[config.mk]
export PLATFORM = asap7
export DESIGN_NAME = counter_up_down_fnd
export DESIGN_NICKNAME = d
export VERILOG_FILES = /design/src/rtl/counter_up_down_fnd.sv
export SDC_FILE = /design/constraint.sdc
export NUM_CORES = 1
export LEC_CHECK = 0
export ABC_AREA = 1
export BUFFER_PORTS_ARGS = -buffer_cell BUFx2_ASAP7_75t_R
export CAP_MARGIN = 20
export CORE_UTILIZATION = 32
export CORNER = TC
export CTS_CLUSTER_SIZE = 16
export DETAILED_ROUTE_END_ITERATION = 12
export PLACE_DENSITY = 0.61
export SYNTH_ARGS = -nofsm -noshare
export SYNTH_HDL_FRONTEND = slang
export SYNTH_SLANG_ARGS = --single-unit
[constraint.sdc]
# times in ps, capacitances in fF
create_clock -name clk -period 1480 [get_ports clk]
set_clock_uncertainty 15 [all_clocks]
set_input_delay 74 -clock clk [delete_from_list [all_inputs] [get_ports clk]]
set_output_delay 74 -clock clk [all_outputs]
set_load 2 [all_outputs]
[src/rtl/counter_up_down_fnd.sv]
// counter_up_down_fnd: 4-digit decimal up/down counter (0..MAX_COUNT) with a tick divider
// and a time-multiplexed common-anode 7-segment (FND) driver.
//
// Ports:
//   clk      in   system clock, rising edge
//   rst      in   asynchronous active-low reset
//   mode     in   count direction, 0 = up, 1 = down (sampled on tick cycles)
//   fndCom   out  [3:0] digit enables, active-low, bit0 = ones .. bit3 = thousands
//   fndFont  out  [7:0] segments, active-low, {dp,g,f,e,d,c,b,a}
//
// Optional build macro: FND_LEADING_ZERO_BLANK_EN blanks leading zero digits (thousands,
// hundreds, tens); the ones digit always shows. Undefined: all four digits always show.
module counter_up_down_fnd #(
  parameter int unsigned CLK_FREQ  = 100_000_000,
  parameter int unsigned TICK_HZ   = 10,
  parameter int unsigned SCAN_HZ   = 1000,
  parameter int unsigned MAX_COUNT = 9999
) (
  input  logic       clk,
  input  logic       rst,
  input  logic       mode,
  output logic [3:0] fndCom,
  output logic [7:0] fndFont
);

  localparam int unsigned TickDiv = CLK_FREQ / TICK_HZ;
  localparam int unsigned ScanDiv = CLK_FREQ / SCAN_HZ;
  localparam int unsigned TickW   = (TickDiv > 1) ? $clog2(TickDiv) : 1;
  localparam int unsigned ScanW   = (ScanDiv > 1) ? $clog2(ScanDiv) : 1;

  localparam logic [TickW-1:0] TickLast = TickW'(TickDiv - 1);
  localparam logic [ScanW-1:0] ScanLast = ScanW'(ScanDiv - 1);
  localparam logic [13:0]      CountMax = 14'(MAX_COUNT);

  logic [TickW-1:0] tick_cnt_q;
  logic [ScanW-1:0] scan_cnt_q;
  logic [1:0]       digit_idx_q;
  logic [13:0]      count_q, count_d;
  logic             tick, scan_adv;

  assign tick     = (tick_cnt_q == TickLast);
  assign scan_adv = (scan_cnt_q == ScanLast);

  always_ff @(posedge clk or negedge rst) begin
    if (!rst) begin
      tick_cnt_q  <= '0;
      scan_cnt_q  <= '0;
      digit_idx_q <= 2'd0;
      count_q     <= 14'd0;
    end else begin
      tick_cnt_q  <= tick ? '0 : tick_cnt_q + TickW'(1);
      scan_cnt_q  <= scan_adv ? '0 : scan_cnt_q + ScanW'(1);
      if (scan_adv) digit_idx_q <= digit_idx_q + 2'd1;
      count_q     <= count_d;
    end
  end

  // mode only matters in the tick cycle, so a mid-period change cannot double-step.
  always_comb begin
    count_d = count_q;
    if (tick) begin
      if (!mode) count_d = (count_q >= CountMax) ? 14'd0 : count_q + 14'd1;
      else       count_d = (count_q == 14'd0) ? CountMax : count_q - 14'd1;
    end
  end

  logic [3:0] d0, d1, d2, d3;
  assign d0 = 4'(count_q % 14'd10);
  assign d1 = 4'((count_q / 14'd10) % 14'd10);
  assign d2 = 4'((count_q / 14'd100) % 14'd10);
  assign d3 = 4'(count_q / 14'd1000);

  // blank[n] set means digit n is a leading zero to be suppressed.
  logic [3:1] blank;
`ifdef FND_LEADING_ZERO_BLANK_EN
  assign blank = {count_q < 14'd1000, count_q < 14'd100, count_q < 14'd10};
`else
  assign blank = 3'b000;
`endif

  function automatic logic [7:0] seg7(input logic [3:0] v);
    case (v)
      4'd0:    seg7 = 8'hC0;
      4'd1:    seg7 = 8'hF9;
      4'd2:    seg7 = 8'hA4;
      4'd3:    seg7 = 8'hB0;
      4'd4:    seg7 = 8'h99;
      4'd5:    seg7 = 8'h92;
      4'd6:    seg7 = 8'h82;
      4'd7:    seg7 = 8'hF8;
      4'd8:    seg7 = 8'h80;
      4'd9:    seg7 = 8'h90;
      default: seg7 = 8'hFF;
    endcase
  endfunction

  logic [3:0] digit_sel;
  logic       blank_sel;

  always_comb begin
    fndCom    = 4'b1110;
    digit_sel = d0;
    blank_sel = 1'b0;
    unique case (digit_idx_q)
      2'd0: begin fndCom = 4'b1110; digit_sel = d0; blank_sel = 1'b0;     end
      2'd1: begin fndCom = 4'b1101; digit_sel = d1; blank_sel = blank[1]; end
      2'd2: begin fndCom = 4'b1011; digit_sel = d2; blank_sel = blank[2]; end
      2'd3: begin fndCom = 4'b0111; digit_sel = d3; blank_sel = blank[3]; end
    endcase
    // 4'hF is outside the decimal table and decodes to an all-off pattern.
    fndFont = seg7(blank_sel ? 4'hF : digit_sel);
  end

endmodule

==> run summary, run 1 <==
The first detailed-routing pass took 4 iterations. For the final max-slew violation count, the log shows 0. The filler cell count was 1927; the area share of the leading cell type in the synthesized netlist was 0.173.

TritonCTS built the clock tree. Setup repair after global routing could not meet its margin everywhere. The tools report the worst-case clock buffer depth as 2. The first global-routing pass estimated 4.03 mm of wire.

The period utilization was 1.05; the number of global-route vias before repair was 9082. Setup violations remaining at the end of the flow were counted as 7. The type of the tightest min-delay check is input port to asynchronous set/reset pin.

The floorplan has 72 rows. Among the stages of the critical path, the cell type that occurs most often is OAI21x1. The routed design could run at a clock period as short as 1561 ps.

The static power due to leakage is 156 nW. In this run the worst setup path begins at count_q[11]. For the final cell count without fillers, the log shows 1514. TritonCTS created 9 clock buffers. The starting density of the core came out at 0.326. In this run the remaining antenna-violating nets after routing total 0. Reported max-cap violation count: 0. The origin of the critical flop-to-flop path is tick_cnt_q[0].

Detail-routed via count per cell: 6.30. The netlist uses 39 different library cells. At the end of routability-driven placement, the weighted congestion stood at 0.560. The fraction of final layout cells with drive strength greater than 1 is 0.309. The most critical setup path has its endpoint at fndFont[3]. The final hold violation count is 0, and the core footprint is 382 µm². For this design, the CTS-stage hold fixing added 0 buffers.

Synthesis produced 1134 cells. The checks that failed: setup timing. The worst-case headroom to the max-slew limit was 0.139; the die area was 472 µm².

The total detailed-routing wirelength was 2.33 mm. Measured along the y axis, the die boundary spans 21.7 µm. The least setup slack across all paths after layout is -80.8 ps, and the sequential area share after synthesis is 0.173. Of all nets on the critical path, the largest fanout is 8.

The total routed wire length on the M2 layer is 976 µm. The logs give 0.0607 for the aggregate global-route resource usage and 0.350 for the combinational group share of total power. The tools report the clock network latency to the later pin of the worst-skew pair as 62 ps. After clock tree synthesis, the clock-pin slew on the worst setup and hold paths is 20 ps. In this run, synthesis produced a sequential element count of 57.

Post-route standard cell area excluding fillers: 149 µm². Ranked by total cell area, the synthesized netlist is headed by DFFASRHQNx1, NAND2x1, OAI21x1. The worst register-to-register path ends at tick_cnt_q[23].

Summed over all instances, the cell type with the most area after synthesis is DFFASRHQNx1. The initial detailed-routing violation count is 123. For this run, design rule violations remaining after detail routing come to 0. The layout net count was 1370. Counting cells, the worst reg-to-reg path comes to 19.

For this run, the slowest stage of the critical path takes 78 ps. The number of synthesis warnings came out at 1. Relative to the synthesized area, the layout overhead comes to 19.6%. The internal power consumption was 0.0000620 W.

The run gives 125 µm² as the netlist area before placement. Data arrives at the worst endpoint at 1472 ps. The run gives 0.374 as the share of power burned in the clock network. Among all stages on the critical path, the largest delay is contributed by DFFASRHQNx1. The repair_antennas step left the layout with diodes totalling 0. Global routing finished with a remaining overflow of 0.

The number of placed instances, taps included, is 1452. The sort of element at the end of the critical path is an output port. Counting every sink on the clock net gives 57. In the detailed route, the total length drawn on M3 is 1.23 mm. The average routed wire per standard cell is 1.54 µm, and the net switching power is 0.0000375 W. The run gives 58 as the largest net degree at the start of global routing. In this run the tool buffered the top-level ports with 13 buffer cells. The total length of routed M4 wires is 99 µm.

Measured slew at the worst slew-check pin: 276 ps. The worst voltage drop across the vdd grid came out at 360 µV. The number of H-tree branching levels was 3; the power density of the placed cells was 669 mW/mm².

In this run the clock root is driven by a BUFx4. STA classifies the critical path startpoint as a register. The flow ran to the end, but the final reports show violations.

The kind of critical path was register to output port. The run gives 910 ps as the worst reg-to-reg setup slack. For this run, the leading register cell type out of synthesis is DFFASRHQNx1. The data required time at the worst endpoint is 1391 ps, and the horizontal die dimension is 21.7 µm.

The via count came out at 9540. The proportion of synthesized flip-flops having asynchronous set or reset was 1.00. Averaged over all synthesized cells, the footprint is 0.110 µm². The sequential power share was 0.277; the number of placed I/O pins was 15.

The HPWL after detailed placement is 1.88 mm. The switching share of power was 0.376; the total placed instance area was 142 µm². Timing would allow up to 641 MHz.
[placed cells by master (no fill, tap or decap), types with 3 or more instances in the layout]
cell type / n
NAND2x2: 19
OR2x2: 4
AOI22x1: 8
OR3x1: 11
TIEHIx1: 58
AND3x1: 61
AOI211x1: 3
AND4x1: 11
OA21x2: 23
BUFx2: 7
BUFx6f: 13
DFFASRHQNx1: 57
OR4x1: 3
AND2x2: 53
OAI21x1: 103
NOR2x2: 11
NOR2x1: 117
BUFx4f: 3
XOR2x2: 70
AOI21x1: 99
NAND3x1: 18
OA211x2: 7
NOR3x1: 6
BUFx3: 171
BUFx4: 9
INVx1: 172
AO21x1: 71
INVx2: 16
XNOR2x2: 5
NAND2x1: 132
AND5x1: 8
[registers in the layout (all words and copies together) (netlist names)]
register     cells
tick_cnt_q      24
scan_cnt_q      17
digit_idx_q      2
count_q         14
[critical path: cells and delay by family (launching register included)]
family	cells	cell delay [ps]
AO/OA/AOI/OAI	27	528
buffers and inverters	14	348
flip-flops	1	78
AND/OR/NAND/NOR	25	441
[synthesized netlist by cell type (8+ instances only)]
master and n:
INVx1 176, NAND2x1 136, NOR2x1 120, OAI21x1 102, AOI21x1 99, AO21x1 71
XOR2x2 70, AND3x1 61, DFFASRHQNx1 57, AND2x2 54, OA21x2 23, BUFx2 20
NAND3x1 20, NAND2x2 14, INVx2 12, AND4x1 11, OR3x1 11, AND5x1 8
AOI22x1 8, NOR2x2 8
[how the worst min path moves through the flow]
stage	to	slack, ps	depth (start not counted)
2_1_floorplan	scan_cnt_q[0]	36	0
3_3_place_gp	scan_cnt_q[0]	37	0
3_5_place_dp	scan_cnt_q[0]	38	0
4_1_cts	count_q[8]	31	3
5_1_grt	count_q[8]	33	3
6_report	scan_cnt_q[1]	34	1
[cell families after synthesis]
logic type | after synthesis | share of synthesized area
AND/OR/NAND/NOR | 457 | 0.350
flip-flops | 57 | 0.173
XOR/XNOR | 77 | 0.0994
adder cells (fa/ha/maj) | 2 | 0.00328
other | 1 | 0.000351
buffers and inverters | 221 | 0.0898
AO/OA/AOI/OAI | 319 | 0.284
[area by class of cell]
cell class | count | area [µm²] | area share
clock buffers | 13 | 1.55 | 0.0104
repair buffers | 193 | 17.6 | 0.118
inverters | 189 | 8.53 | 0.0572
tie cells | 58 | 2.54 | 0.0170
well taps | 144 | 4.20 | 0.0282
flip-flops and latches | 57 | 21.6 | 0.145
multi-input cells | 857 | 92.7 | 0.622
clock inverters | 3 | 0.262 | 0.00176
[routing by layer]
layer | track usage | vias up | share of wire
M1 | - | 4079 | -
M2 | 0.143 | 5211 | 0.42
M3 | 0.132 | 222 | 0.53
M4 | 0.00986 | 28 | 0.042
M5 | 0.00601 | 0 | 0.0099
M6 | 0 | 0 | 0
M7 | 0 | - | 0
[per-stage QoR]
stage / setup WS, ps / setup TNS (ps) / hold WS, ps / utilization / total power (W)
final: -80.8 / -529 / 33.5 / 0.390 / 0.0000997
after floorplan: -52.3 / -337 / 36.0 / - / 0.0000517
after global routing: -156 / -1045 / 32.8 / 0.390 / 0.000104
after CTS: -66.5 / -425 / 31.4 / 0.385 / 0.0000994
after global placement: -2.46 / -4.61 / 37.3 / 0.371 / 0.0000605
after detailed placement: -9.13 / -46.7 / 38.2 / 0.371 / 0.0000606
[power groups by stage]
stage                     clock network (W)  registers [W]   logic, W
final                             0.0000373      0.0000276  0.0000349
after global routing              0.0000392      0.0000276  0.0000368
after CTS                         0.0000379      0.0000276  0.0000339
after detailed placement                  0      0.0000284  0.0000322
after global placement                    0      0.0000284  0.0000321
after floorplan                           0      0.0000282  0.0000234
[repair_timing]
action	4_1_cts	5_1_grt
setup buffers	26	18
gates resized for setup	21	4
endpoints found under the setup margin	7	7
gates cloned	2	0
pin swaps	36	49
No activity file was read; power rests on OpenSTA's default activity.
==> inputs of run 2 (changes only) <==
- BUFFER_PORTS_ARGS: -buffer_cell BUFx2_ASAP7_75t_R -> unset
- DONT_BUFFER_PORTS: unset -> 1
- GPL_TIMING_DRIVEN: unset -> 0
==> run summary, run 2 (synthesis gave the netlist of run 1 again) <==
Along the worst hold path, the cell count comes to 3. Leaving out fill and tap cells, the most frequent cell in the layout is INVx1. The combinational group share of total power is 0.335 (-0.015), and the layout-stage area growth over the synthesis result is 18.3%. The logs give 382 µm² (unchanged) for the core footprint and 7 (unchanged) for the number of setup violations in the final report. The tools report the post-placement setup slack as -198 ps (-189 ps). For the aggregate global-route resource usage, the log shows 0.0610 (+0.000315).

The startpoint of the worst hold path is mode. The logs give 0.384 (+0.010) for the share of power burned in the clock network and 0 (unchanged) for the final hold violation count. The tools report the destination of the worst register-to-register timing path as tick_cnt_q[23]. The clock period minus final worst setup slack came out at 1524 ps (-37.0 ps). Sequential power share: 0.281 (+0.004).

The number of remaining DRC errors was 0 (unchanged); the placer's final routability congestion estimate was 0.569 (+1.7%). By startpoint and endpoint, the worst setup path is classified as register to output port. The tools report the origin of the critical flop-to-flop path as tick_cnt_q[0].

The clock transition at the registers of the reported paths works out to 22 ps (+2 ps). The cell that appears most often on the critical path is AOI21x1. The internal power consumption was 0.0000605 W (-2.5%); the first-pass GRT wire length was 4.01 mm (-0.52%). For the via count, the log shows 9736 (+2.1%).

More flip-flops sit in one register than any other, and that register is tick_cnt_q. The worst-case headroom to the max-slew limit was 0.188 (+0.0490). The logic depth of the worst register-to-register path is 19 (unchanged).

Clock network latency to the later pin of the worst-skew pair: 61 ps (about the same). Fraction of final layout cells with drive strength greater than 1: 0.309 (about the same). Measured slew at the worst slew-check pin: 260 ps (-15.7 ps).

Number of placed I/O pins: 15 (unchanged). The worst setup path is launched from a register. The final max-slew violation count is 0 (unchanged).

The checks that failed: setup timing. For the total detailed-routing wirelength, the log shows 2.42 mm (+3.9%). The tools report the number of H-tree branching levels as 3 (unchanged).

The average routed wire per standard cell was 1.63 µm (+5.9%). The flow ran to the end, but the final reports show violations. The biggest fanout along the worst timing path is 7 (-1). Type of the tightest min-delay check: input port to register. The worst voltage drop across the vdd grid was 391 µV (+8.5%); the reported max-cap violation count was 0 (unchanged). The run gives 2 (unchanged) as the worst-case clock buffer depth. The clock buffer count from CTS came out at 9 (unchanged).

The cell family contributing the most delay on the critical path is compound AO/OA/AOI/OAI gates. The number of inserted diodes came out at 0 (unchanged). For the layout net count, the log shows 1341 (-2.1%). The cell at the root of the clock tree was BUFx4. Number of global-route vias before repair: 8908 (-1.9%). The detail-routed via count per cell was 6.56 (+4.0%).

The net switching power was 0.0000372 W (-0.84%); the data required time at the worst endpoint was 1391 ps (about the same). The logs give 72 (unchanged) for the placement row count and 57 (unchanged) for the clock sink total. The initial detailed-routing violation count came out at 124 (+0.81%). The stage delay of the slowest cell on the critical path works out to 66 ps (-11 ps).

Worst reg-to-reg setup slack: 906 ps (-3 ps). TritonCTS built the clock tree. The power density of the placed cells was 664 mW/mm² (-0.72%); the die area was 472 µm² (unchanged). The remaining global-route overflow came out at 0 (unchanged).

The sort of element at the end of the critical path was an output port. The buffers plus inverters on the worst setup path came out at 13 (-1). The tools report the largest net degree at the start of global routing as 58 (unchanged).

The data arrival time of the worst path came out at 1435 ps (-37 ps). The detailed-router iteration count before antenna repair is 4 (unchanged). The starting density of the core came out at 0.326 (unchanged).

The total negative slack was -278 ps (+251 ps). The largest individual stage delay along the critical path comes from the cell DFFASRHQNx1. The logs give 0 (unchanged) for the number of nets with antenna violations after detailed routing and 1907 (-1.0%) for the filler cell count. The port buffer count came out at 0 (-13). Die extent in y: 21.7 µm (unchanged). In the layout the commonest cells are INVx1, BUFx3, NAND2x1. The run gives -43.8 ps (+37.0 ps) as the least setup slack across all paths after layout. The end point of the worst hold path is count_q[8]. The number of flip-flops under the largest register name works out to 24 (unchanged). The static power due to leakage was 153 nW (-1.7%). The run gives 656 MHz (+2.4%) as the achievable frequency. The detailed-placement wirelength estimate came out at 1.84 mm (-1.9%). The switching share of power came out at 0.380 (+0.00400).

The largest registers in the layout are tick_cnt_q (24), scan_cnt_q (17), count_q (14). The period utilization is 1.03 (-0.0250). Setup repair after global routing could not meet its margin everywhere. The horizontal die dimension is 21.7 µm (unchanged).
[run 2: through the flow]
step | total power [W] | util | area, µm² | cells | hold WS (ps)
floorplan | 0.0000517 | - | 127 | 1191 | 36.0
global placement | 0.0000535 | 0.344 | 131 | 1335 | 37.4
detailed placement | 0.0000536 | 0.344 | 131 | 1335 | 37.7
CTS | 0.0000969 | 0.374 | 143 | 1444 | 34.2
global route | 0.000102 | 0.386 | 147 | 1485 | 34.6
finish | 0.0000978 | 0.386 | 147 | 1485 | 36.6
[run 2: worst max-delay path by stage]
stage,startpoint,end,depth (start not counted),slack (ps)
floorplan,digit_idx_q[1],fndFont[3],58,-52
global placement,digit_idx_q[1],fndFont[5],57,-194
detailed placement,count_q[11],fndFont[5],57,-198
CTS,count_q[11],fndFont[5],60,-52
global route,digit_idx_q[0],fndFont[5],63,-115
finish,count_q[11],fndFont[5],62,-44
[run 2: power by group through the flow]
stage	Clock, W	Sequential [W]	Combinational [W]
6_report	0.0000376	0.0000274	0.0000328
5_1_grt	0.0000398	0.0000274	0.0000345
3_5_place_dp	0	0.0000283	0.0000254
2_1_floorplan	0	0.0000282	0.0000234
4_1_cts	0.0000383	0.0000274	0.0000312
3_3_place_gp	0	0.0000283	0.0000252
[run 2: worst min-delay path, stage by stage]
cell and delay, ps:
BUFx2 26, AOI21x1 17, AOI22x1 10
[run 2: timing repair]
item | CTS | global route
endpoints found under the hold margin | 57 | 0
gates resized for setup | 20 | 18
gates cloned | 1 | 0
hold buffers | 1 | 0
setup buffers | 91 | 41
setup endpoints to repair | 7 | 7
pin swaps | 85 | 74
[run 2: area by class of cell]
class	instances	area (µm²)	area share
tie	58	2.54	0.0172
timing repair buffer	134	12.3	0.0834
sequential	57	21.6	0.147
clock inverter	3	0.248	0.00168
multi-input combinational	855	93.4	0.634
clock buffer	13	1.57	0.0107
inverter	189	8.65	0.0587
buffer	32	2.86	0.0194
tap	144	4.20	0.0285
[run 2: per-layer routing]
metal,share of wire,wire [µm],global-route usage
M2,0.42,1020,0.146
M3,0.54,1300,0.133
M4,0.036,86,0.00856
M5,0.0062,15,0.00449
M6,0,0,0
M7,0,0,0
